### config.mk
export PLATFORM = ihp-sg13g2
export DESIGN_NAME = pwm_fade_ctrl
export DESIGN_NICKNAME = d
export VERILOG_FILES = /design/src/rtl/pwm_fade_ctrl.sv
export SDC_FILE = /design/constraint.sdc
export NUM_CORES = 1
export LEC_CHECK = 0
export BUFFER_PORTS_ARGS = -buffer_cell sg13g2_buf_4
export CAP_MARGIN = 10
export CORE_ASPECT_RATIO = 1.2
export CORE_MARGIN = 20
export CORE_UTILIZATION = 63
export CTS_CLUSTER_DIAMETER = 100
export CTS_CLUSTER_SIZE = 6
export DETAILED_ROUTE_END_ITERATION = 8
export GPL_TIMING_DRIVEN = 0
export PLACE_DENSITY_LB_ADDON = 0.3
export SETUP_SLACK_MARGIN = 0.5
export SLEW_MARGIN = 20
export SYNTH_ARGS = -nofsm -noshare
export SYNTH_HDL_FRONTEND = slang
export SYNTH_SLANG_ARGS = --single-unit
export TNS_END_PERCENT = 1
### constraint.sdc
create_clock -name clk -period 4.5 [get_ports clk]
set_clock_uncertainty 0.05 [all_clocks]
set_input_delay 0.225 -clock clk [delete_from_list [all_inputs] [get_ports clk]]
set_output_delay 0.225 -clock clk [all_outputs]
set_load 0.02 [all_outputs]
### src/rtl/pwm_fade_ctrl.sv
// pwm_fade_ctrl: steps a linear duty level toward a target at a programmable
// rate. Each update writes the new level to a pwm_driver through a one-cycle
// strobe.
// Optional feature: define PWM_FADE_GAMMA_EN to send a gamma-shaped value
// ((level*level + level) >> DATA_WIDTH) to the driver instead of the linear
// level. The fade itself and all of its timing are unchanged.
module pwm_fade_ctrl #(
  parameter int DATA_WIDTH = 8,
  parameter int DIV_WIDTH  = 16
) (
  input  logic                  clk,
  input  logic                  reset,
  input  logic                  start,
  input  logic                  abort,
  input  logic [DATA_WIDTH-1:0] target,
  input  logic [DATA_WIDTH-1:0] step,
  input  logic [DIV_WIDTH-1:0]  period_div,
  output logic                  busy,
  output logic                  done,
  output logic [DATA_WIDTH-1:0] current,
  output logic                  set_cutoff_en,
  output logic [DATA_WIDTH-1:0] cutoff_value
);

  typedef enum logic [1:0] {
    IDLE = 2'd0,
    WAIT = 2'd1,
    STEP = 2'd2,
    DONE = 2'd3
  } state_t;

  state_t                state, state_d;
  logic [DIV_WIDTH-1:0]  timer, timer_d;
  logic [DIV_WIDTH-1:0]  div_q, div_d;
  logic [DATA_WIDTH-1:0] target_q, target_d;
  logic [DATA_WIDTH-1:0] step_q, step_d;
  logic [DATA_WIDTH-1:0] current_d, cutoff_d;
  logic [DATA_WIDTH-1:0] next_level, up_gap, down_gap;
  logic                  strobe_d, done_d, busy_d;

  // Maps a linear level onto the value the pwm_driver is given
  function automatic logic [DATA_WIDTH-1:0] shape(input logic [DATA_WIDTH-1:0] lvl);
`ifdef PWM_FADE_GAMMA_EN
    logic [2*DATA_WIDTH-1:0] lvl_w;
    logic [2*DATA_WIDTH-1:0] sq;
    lvl_w = {{DATA_WIDTH{1'b0}}, lvl};
    // Largest result is 2^(2W) - 2^W, so 2W bits cannot overflow
    sq    = lvl_w * lvl_w + lvl_w;
    return DATA_WIDTH'(sq >> DATA_WIDTH);
`else
    return lvl;
`endif
  endfunction

  // Next level one step toward the target, clamped to the target so the
  // level can neither overshoot nor wrap
  always_comb begin
    up_gap     = target_q - current;
    down_gap   = current - target_q;
    next_level = current;
    if (target_q > current) begin
      next_level = (up_gap <= step_q) ? target_q : current + step_q;
    end else if (target_q < current) begin
      next_level = (down_gap <= step_q) ? target_q : current - step_q;
    end
  end

  // Next-state and next-output decode; abort wins over every other request
  always_comb begin
    state_d   = state;
    timer_d   = timer;
    div_d     = div_q;
    target_d  = target_q;
    step_d    = step_q;
    current_d = current;
    cutoff_d  = cutoff_value;
    strobe_d  = 1'b0;
    done_d    = 1'b0;
    case (state)
      IDLE: begin
        if (start && !abort) begin
          target_d = target;
          step_d   = (step == '0) ? DATA_WIDTH'(1) : step;
          div_d    = period_div;
          timer_d  = period_div;
          state_d  = WAIT;
        end
      end
      WAIT: begin
        if (abort) begin
          state_d = IDLE;
        end else if (timer == '0) begin
          state_d = STEP;
        end else begin
          timer_d = timer - 1'b1;
        end
      end
      STEP: begin
        if (abort) begin
          state_d = IDLE;
        end else if (current != target_q) begin
          current_d = next_level;
          cutoff_d  = shape(next_level);
          strobe_d  = 1'b1;
          timer_d   = div_q;
          state_d   = WAIT;
        end else begin
          done_d  = 1'b1;
          state_d = DONE;
        end
      end
      DONE: begin
        state_d = IDLE;
      end
      default: begin
        state_d = IDLE;
      end
    endcase
    busy_d = (state_d != IDLE);
  end

  // State and registered outputs; reset clears everything, including any
  // strobe or done that the same edge would otherwise have produced
  always_ff @(posedge clk) begin
    if (!reset) begin
      state         <= IDLE;
      timer         <= '0;
      div_q         <= '0;
      target_q      <= '0;
      step_q        <= '0;
      current       <= '0;
      cutoff_value  <= '0;
      set_cutoff_en <= 1'b0;
      busy          <= 1'b0;
      done          <= 1'b0;
    end else begin
      state         <= state_d;
      timer         <= timer_d;
      div_q         <= div_d;
      target_q      <= target_d;
      step_q        <= step_d;
      current       <= current_d;
      cutoff_value  <= cutoff_d;
      set_cutoff_en <= strobe_d;
      busy          <= busy_d;
      done          <= done_d;
    end
  end

endmodule

## After elaboration in Yosys (flattened, before gate mapping)

Index checks and enable logic that the tools add are counted.

- Register bits: 61
- Logic and storage cells: 61

- Reduce and logical (&&, ||, !) cells: 12
- Mux-type cells: 19
- Equal/unequal tests: 9
- $add $sub $neg: 5
- Bitwise logic cells: 3
- Magnitude comparators: 4

Operators by type and width:

| kind | count |
|---|---|
| 16-bit two-way mux | 5 |
| 16-bit one-hot mux with 3 select lines | 1 |
| 8-bit two-way mux | 5 |
| 8-bit subtractor | 3 |
| 8-bit less-or-equal comparator | 2 |
| 16-bit logical NOT | 1 |
| 16-bit by 1-bit subtractor with 16-bit output (second input constant) | 1 |
| 2-bit two-way mux | 5 |
| 2-bit inequality test (second input constant) | 5 |
| 8-bit adder | 1 |
| 8-bit greater-than comparator | 1 |
| 8-bit logical NOT | 1 |
| 8-bit less-than comparator | 1 |
| 8-bit inequality test | 1 |
| 2-bit one-hot mux with 4 select lines | 1 |
| 6-bit AND reduction | 1 |
| 2-bit == test (second input constant) | 2 |
| 4-bit AND reduction | 1 |
| 2-bit nonzero test | 2 |
| 1-bit NOT | 3 |
| 3-bit nonzero test | 1 |
| 3-bit OR reduction | 1 |
| 2-bit by 1-bit == test with 1-bit output (second input constant) | 1 |
| 2-bit logical NOT | 1 |
| other kinds (4) | 5 |

## Longest topological paths before layout

Gate-level depths: netlist of the first run.

- Word-level depth: 5
- Depth in mapped cells: 14

## Least setup slack after synthesis of the first run

No wires, ideal clock.

- Kind: register -> register
- Start point: reg, netlist name cutoff_value[1]
- End point: reg cutoff_value[4]
- Path slack: 2.312 ns
- Data required time: 4.311 ns
- Stages on the path, launching flop included: 14
- Path buffers: 2
- Setup time: 0.139 ns
- Data arrival time: 1.999 ns
- Clock period less this slack: 2.188 ns
- Path through: dfrbpq_1 > buf_2 > nor2b_1 > a221oi_1 > buf_1 > or2_1 > a221oi_1 > a221oi_1 > or4_1 > nand4_1 > a221oi_1 > a221oi_1 > a221oi_1 > a221oi_1

RTL lines:

| element | RTL line | RTL |
|---|---|---|
| to (signal assigned) | 143 | `cutoff_value <= cutoff_d;` |
| to (decl) | 22 | `output logic [DATA_WIDTH-1:0] cutoff_value` |

## Worst setup path after layout of the first run

- Start point: reg target_q[5]
- End point: reg cutoff_value[4]

- Word-level cells in the longest chain between the ends: 5
- Elaborated cells on any way between the ends: 13
- Those cells by class: add/sub (2); order compare (4); eq/ne (1); mux (4); reduce/logical (2)

Ends and longest elaborated chain:

| element | RTL line | RTL |
|---|---|---|
| from (decl) | 35 | `logic [DATA_WIDTH-1:0] target_q, target_d;` |
| from (signal assigned) | 140 | `target_q <= target_d;` |
| 8-bit subtractor | 59 | `down_gap = current - target_q;` |
| 8-bit less-or-equal comparator | 64 | `next_level = (down_gap <= step_q) ? target_q : current - step_q;` |
| 8-bit two-way mux | 64 |  |
| 8-bit two-way mux | 63 | `end else if (target_q < current) begin` |
| 8-bit two-way mux | 61 | `if (target_q > current) begin` |

Several ways; a longest one is shown, not always the timed one. The select of a mux whose other input is x is not followed.
A chain may end at the register's enable or synchronous reset.

==> run_results.csv, run 1 <==
group,metric,value,unit
timing,max_freq,336,MHz
synth,synth_cell_types,39,
worst_setup_path,cpMostUsedCell,"a221oi_1",
layout,utilization,0.790,
synth,synth_top_cell_area_share,0.319,
cts,cts_hold_buf,0,
synth,synthMuxAreaShare,0.0780,
timing,setup_ws,1.53,ns
route,routed_wl,22100,um
status,violations,"max-fanout violations",
cts,ctsResizeCount,0,
floorplan,design.core.area,0.0143,mm^2
route,viasPerCell,6.67,
route,wl_per_cell,26.2,um
timing,rsz0062_at_grt,"no",
timing,setup_violations,0,
layout,layout_commonest_cell,"buf_1",
flow_run,cap_violations,0,
floorplan,io_pins,55,
synth,seq_area_frac_synth,0.319,
timing,maxSlewViolCount,0,
worst_hold_path,hp-class,"in2reg",
synth,synth-seq-cells,61,
route,ant_nets,0,
synth,syn_area,0.00937,mm^2
floorplan,rows,34,
synth,synth_xor_area_frac,0.0558,
worst_setup_path,worstPathRequired,4.62,ns
grt,grt_start_max_net_pins,17,
worst_setup_path,path_cells,"buf_2 > buf_1 > nor2b_1 > nor2b_1 > buf_16 > buf_1 > and4_1 > a221oi_1 > buf_2 > a221oi_1 > nand4_1 > and3_2 > a221oi_1 > a221oi_1 > a221oi_1",
cts,path_clk_slew,0.03,ns
layout,final_net_count,880,
layout,antennaDiodeCount,0,
layout,drive_gt1_frac,0.133,
layout,syn2layout_area_growth,20.2,%
floorplan,dieArea,0.0263,mm^2
layout,seq_area,0.00299,mm^2
cts,cts_tree,"done",
worst_setup_path,slowest_delay,0.37,ns
synth,postSynthAreaPerCell,13.9,um^2
worst_setup_path,cp_num_buf_inv,5,
timing,fin_crit,2.97,ns
placed_design,pre_cts_slack,1.58,ns
worst_setup_path,worst-path-max-fanout,8,
worst_setup_path,critical_path_class,"reg2reg",
timing,slew_headroom,0.844,
worst_setup_path,critical_path_arrival,3.09,ns
cts,numCtsBuffers,17,
timing,worst_pin_slew,0.392,ns
power,ir_worst_vdd,0.00261,V
cts,max-clock-path-buffers,2,
route,drt-initial-drc-count,571,
synth,synth_compound_gate_area_share,0.170,
timing,final_hold_viol_count,0,
power,power.density,134,mW/mm^2
power,p_leak,269,nW
grt,grt_pass1_vias,5094,
timing,holdWs,0.0344,ns
floorplan,start_util,0.658,
worst_setup_path,path_delay_family,"compound AO/OA/AOI/OAI gates",
status,outcome,"complete, but fails checks",
worst_setup_path,crit_path_top_delay_cell,"a221oi_1",
cts,clock_sinks,61,
cts,h-tree-depth,4,
layout,fill_cells,600,
placed_design,io_buffer_count,53,
placed_design,dp_hpwl,17300,um
layout,mostFrequentLayoutCells,"buf_1, buf_4, dfrbpq_1, tiehi, o21ai_1",
power,fin_total_pwr,0.00151,W
timing,fin_setup_tns,0,ns
grt,globalRoute.totalOverflow,0,
cts,clock_latency,0.33,ns
route,dr.pass1.iters,5,
timing,period_share,0.661,
route,dr_total_vias,5637,
cts,root_buffer,"buf_4",
grt,grt_pass1_wl,34200,um
layout,multiInputGateArea,0.00550,mm^2
worst_setup_path,cp-end-kind,"register",
route,route.detailed.drc,0,
grt,grt_usage,0.112,
synth,post-synth-top-area-cell,"dfrbpq_1",
floorplan,die_h,174,um
synth,synth_area_leaders,"dfrbpq_1, mux2_1, o21ai_1, a221oi_1, and2_1",
floorplan,n_tap_cell,0,
synth,synth_comb_area_leader,"simple AND/OR/NAND/NOR gates",
timing,drv_fanout,1,
synth,yosys.area_share.simple,0.283,
cts,postCtsSetupBuffers,0,
synth,synth_top_flop_cell,"dfrbpq_1",
floorplan,dieWidth,151,um
worst_setup_path,startpoint_type,"register",
synth,netlist_instances,674,
synth,yosysWarnings,1,
placed_design,gp_congestion,0.517,
grt,antenna_found_initial,0,
-- cell families after synthesis --
logic type | after synthesis
and+or+nand+nor | 295
AOI/OAI and AO/OA | 150
buffers and inverters | 91
DFF | 61
muxes | 40
xor gates and xnor gates | 36
other | 1
-- through the flow --
| stage | cell area [um^2] | std cells |
|---|---|---|
| finish | 11300 | 845 |
| CTS | 11300 | 845 |
| detailed placement | 10900 | 825 |
| global route | 11300 | 845 |
| global placement | 10600 | 787 |
| floorplan | 9810 | 734 |
-- tightest hold or removal path: stages --
cell and delay [ns]:
buf_4 0.07, inv_4 0.03, a221oi_1 0.05
-- layout make-up --
class,count,area share
Multi-Input combinational cell,521,0.488
Sequential cell,61,0.265
Timing Repair Buffer,91,0.0928
Buffer,64,0.0643
Tie cell,61,0.0393
Clock buffer,17,0.0348
Inverter,27,0.0139
Clock inverter,3,0.00145
-- state kept, by name (all words and copies together), names as in the netlist, 2 cells and up --
signal / cells
target_q: 8
cutoff_value: 8
state: 2
timer: 16
div_q: 16
step_q: 8
-- final timing paths --
path / from / endpoint / slack [ns] / cells past startpoint
setup / recovery: target_q[5] / cutoff_value[4] / 1.53 / 15
hold / removal: reset / cutoff_value[4] / 0.03 / 3
setup reg to reg: target_q[5] / cutoff_value[4] / 1.53 / 15
hold reg to reg: timer[2] / timer[2] / 0.27 / 2
-- synthesized netlist by cell type, types with 12 or more instances --
| library cell | number |
|---|---|
| nand3_1 | 24 |
| nor3_1 | 24 |
| a22oi_1 | 22 |
| dfrbpq_1 | 61 |
| buf_1 | 38 |
| o21ai_1 | 52 |
| nand4_1 | 12 |
| nand2b_1 | 30 |
| a221oi_1 | 26 |
| and2_1 | 41 |
| mux2_1 | 37 |
| a21oi_1 | 37 |
| nor2_1 | 51 |
| nor2b_1 | 29 |
| xnor2_1 | 21 |
| a21o_1 | 12 |
| inv_1 | 24 |
| xor2_1 | 15 |
| nand2_1 | 41 |
-- metal layers --
layer	track usage	vias up	routed length, um
Metal5	0	-	0
Metal4	0.0135	0	2660
Metal3	0.139	410	7850
Metal2	0.323	2558	11600
Metal1	-	2669	-
-- power breakdown --
part,internal (W),total (W),switching (W)
Combinational,0.000143,0.000303,0.000160
Sequential,0.000765,0.000775,0.0000103
Clock,0.000269,0.000432,0.000162
Total,0.00118,0.00151,0.000333
Power figures use the tool's default switching activity.
==> run 2: changes to the inputs <==
--- a/config.mk
+++ b/config.mk
@@ -5,11 +5,12 @@
 export SDC_FILE = /design/constraint.sdc
 export NUM_CORES = 1
 export LEC_CHECK = 0
+export ABC_AREA = 1
 export BUFFER_PORTS_ARGS = -buffer_cell sg13g2_buf_4
 export CAP_MARGIN = 10
 export CORE_ASPECT_RATIO = 1.2
 export CORE_MARGIN = 20
-export CORE_UTILIZATION = 63
+export CORE_UTILIZATION = 54
 export CTS_CLUSTER_DIAMETER = 100
 export CTS_CLUSTER_SIZE = 6
 export DETAILED_ROUTE_END_ITERATION = 8
==> constraint.sdc (replaced) <==
create_clock -name clk -period 2.6 [get_ports clk]
set_clock_uncertainty 0.05 [all_clocks]
set_input_delay 0.13 -clock clk [delete_from_list [all_inputs] [get_ports clk]]
set_output_delay 0.13 -clock clk [all_outputs]
set_load 0.02 [all_outputs]
==> run_results.csv, run 2 <==
group,metric,value,unit
status,outcome,"complete, but fails checks",
status,violations,"negative hold slack, max-fanout violations",
worst_setup_path,worstPathRequired,2.75,ns
grt,grt_start_max_net_pins,17,
layout,layout.cell_area.non_filler,0.0105,mm^2
worst_setup_path,r2r_setup_slack,0.57,ns
worst_setup_path,crit_path_top_delay_cell,"dfrbpq_2",
worst_setup_path,slowest_delay,0.20,ns
power,ir_worst_vdd,0.00670,V
layout,antennaDiodeCount,0,
worst_setup_path,regToRegEndpoint,"timer[10]",
cts,clock_sinks,61,
timing,holdWs,-0.00377,ns
route,dr.pass1.iters,5,
layout,mostFrequentLayoutCells,"nand2_1, a21oi_1, inv_1",
worst_setup_path,path_cells,"nor2_2 > nand3b_1 > or2_1 > nor3_2 > nand3_1 > nor4_2 > nand2_2 > nor2_2 > nand4_1 > nand2_2 > inv_8 > buf_8 > buf_8 > buf_4 > o21ai_1 > a21oi_1",
layout,final_net_count,886,
synth,synth_cell_types,30,
flow_run,cap_violations,0,
floorplan,n_tap_cell,0,
worst_setup_path,worst-path-max-fanout,8,
timing,final_hold_viol_count,1,
grt,grt_pass1_vias,4672,
worst_setup_path,cp-end-kind,"register",
timing,slew_headroom,0.857,
worst_setup_path,rr_worst_depth,16,
synth,seq_area_frac_synth,0.377,
synth,synthMuxAreaShare,0,
synth,netlist_instances,639,
timing,fin_setup_tns,0,ns
cts,root_buffer,"buf_4",
floorplan,die_h,173,um
timing,max_freq,492,MHz
power,p_leak,305,nW
worst_setup_path,critical_path_arrival,2.18,ns
route,route.detailed.drc,0,
worst_setup_path,startpoint_type,"register",
route,dr_total_vias,5153,
synth,synth_comb_area_leader,"simple AND/OR/NAND/NOR gates",
worst_hold_path,hp-class,"in2reg",
synth,synth_compound_gate_area_share,0.203,
synth,post-synth-top-area-cell,"dfrbpq_1",
worst_setup_path,setup.worst_path.start,"timer[0]",
timing,drv_fanout,1,
timing,worst_pin_slew,0.358,ns
grt,globalRoute.totalOverflow,0,
power,power.density,257,mW/mm^2
synth,synth_top_flop_cell,"dfrbpq_1",
timing,setup_violations,0,
route,drt-initial-drc-count,361,
floorplan,io_pins,55,
layout,drive_gt1_frac,0.134,
placed_design,gp_congestion,0.510,
layout,layout_commonest_cell,"nand2_1",
layout,reg.largest.list,"div_q x16, timer x16",
grt,antenna_found_initial,0,
worst_setup_path,critical_path_class,"reg2reg",
floorplan,rows,34,
synth,synth_area_leaders,"dfrbpq_1, nand2_1, a21oi_1, o21ai_1, inv_1",
cts,h-tree-depth,4,
synth,yosys.area_share.simple,0.270,
cts,cts_tree,"done",
timing,rsz0062_at_grt,"yes",
timing,period_share,0.782,
placed_design,dp_hpwl,14500,um
synth,syn_area,0.00792,mm^2
cts,max-clock-path-buffers,2,
layout,fill_cells,644,
grt,grt_usage,0.104,
cts,clock_latency,0.33,ns
layout,syn2layout_area_growth,32.9,%
synth,synth-seq-cells,61,
route,viasPerCell,6.06,
synth,yosysWarnings,1,
timing,maxSlewViolCount,0,
floorplan,design.core.area,0.0142,mm^2
route,wl_per_cell,22.9,um
timing,fin_crit,2.03,ns
floorplan,start_util,0.558,
layout,seq_area,0.00299,mm^2
cts,path_clk_slew,0.03,ns
placed_design,io_buffer_count,53,
floorplan,dieWidth,151,um
route,routed_wl,19400,um
placed_design,place_area,0.00932,mm^2
synth,synth_top_cell_area_share,0.377,
grt,grt_pass1_wl,30100,um
worst_setup_path,critical_path.endpoint,"timer[10]",
floorplan,dieArea,0.0260,mm^2
synth,yosys-top-cells-count,"nand2_1, a21oi_1, inv_1",
synth,synth_xor_area_frac,0.0586,
worst_setup_path,r2r-start,"timer[0]",
route,ant_nets,0,
cts,numCtsBuffers,17,
synth,postSynthAreaPerCell,12.4,um^2
synth,yosysMostFrequentCell,"nand2_1",
layout,multiInputGateArea,0.00428,mm^2
## run 2: cell types whose count changed in the layout (fill, tap and decap cells not counted), moves of 12 or more
cell / change
o21ai_1: +12
and2_1: -41
nand2b_1: -12
a21oi_1: +45
a22oi_1: -19
dlygate4sd3_1: +29
mux2_1: -37
inv_1: +49
nand2_1: +74
nand3_1: +19
a221oi_1: -13
nor2b_1: -18
nor3_1: -19
## run 2: routing by layer
layer | GRT usage | wire length, um | part of all wire
Metal2 | 0.293 | 10600 | 0.55
Metal3 | 0.124 | 6470 | 0.33
Metal5 | 0 | 44 | 0.0023
Metal4 | 0.0206 | 2310 | 0.12
## run 2: layout make-up
| type | instances | share of cell area |
|---|---|---|
| Multi-Input combinational cell | 465 | 0.407 |
| Timing Repair Buffer | 132 | 0.158 |
| Sequential cell | 61 | 0.284 |
| Inverter | 77 | 0.0419 |
| Tie cell | 61 | 0.0420 |
| Clock inverter | 3 | 0.00155 |
| Clock buffer | 17 | 0.0372 |
| Buffer | 35 | 0.0286 |
## run 2: worst min-delay path by stage
stage,from,to,slack (ns),depth (start not counted)
2_1_floorplan,step[0],step_q[0],0.21,2
6_report,step[7],step_q[7],-0.004,3
3_5_place_dp,div_q[9],div_q[9],0.23,2
4_1_cts,target[5],target_q[5],0.0003,3
5_1_grt,target[5],target_q[5],0.00001,3
3_3_place_gp,div_q[13],div_q[13],0.23,2
## run 2: cells by family (layout without fill, tap and decap cells)
group,after synthesis,count (layout)
AO/OA/AOI/OAI,168,168
flip-flops,61,61
AND/OR/NAND/NOR,265,265
XOR/XNOR,32,32
buffers and inverters,112,264
other,1,61
## run 2: power by group
part | internal, W | switching, W
combinational | 0.000246 | 0.000343
clock | 0.000466 | 0.000275
sequential | 0.00134 | 0.0000298
## run 2: worst max-delay path, delay by kind of cell, from the launching register on
kind	cells	cell delay, ns
AO/OA/AOI/OAI	2	0.21
flip-flops	1	0.20
AND/OR/NAND/NOR	10	1.15
buffers and inverters	4	0.28
## run 2: what timing repair did
item                                    4_1_cts  5_1_grt
endpoints found under the hold margin        30        0
cloned                                        0        0
setup buffers                                 8       16
hold buffers                                 29        0
endpoints found under the setup margin       23       20
pin swaps                                     5       16
resized for setup                             9       29
## run 2: per-stage QoR
step | setup WS (ns) | std cells | total power (W) | util
final | 0.566 | 851 | 0.00271 | 0.742
after global routing | 0.445 | 851 | 0.00281 | 0.742
after CTS | 0.497 | 835 | 0.00266 | 0.726
after detailed placement | 0.0921 | 778 | 0.00188 | 0.657
after global placement | 0.467 | 752 | 0.00184 | 0.643
after floorplan | 0.790 | 699 | 0.00172 | -
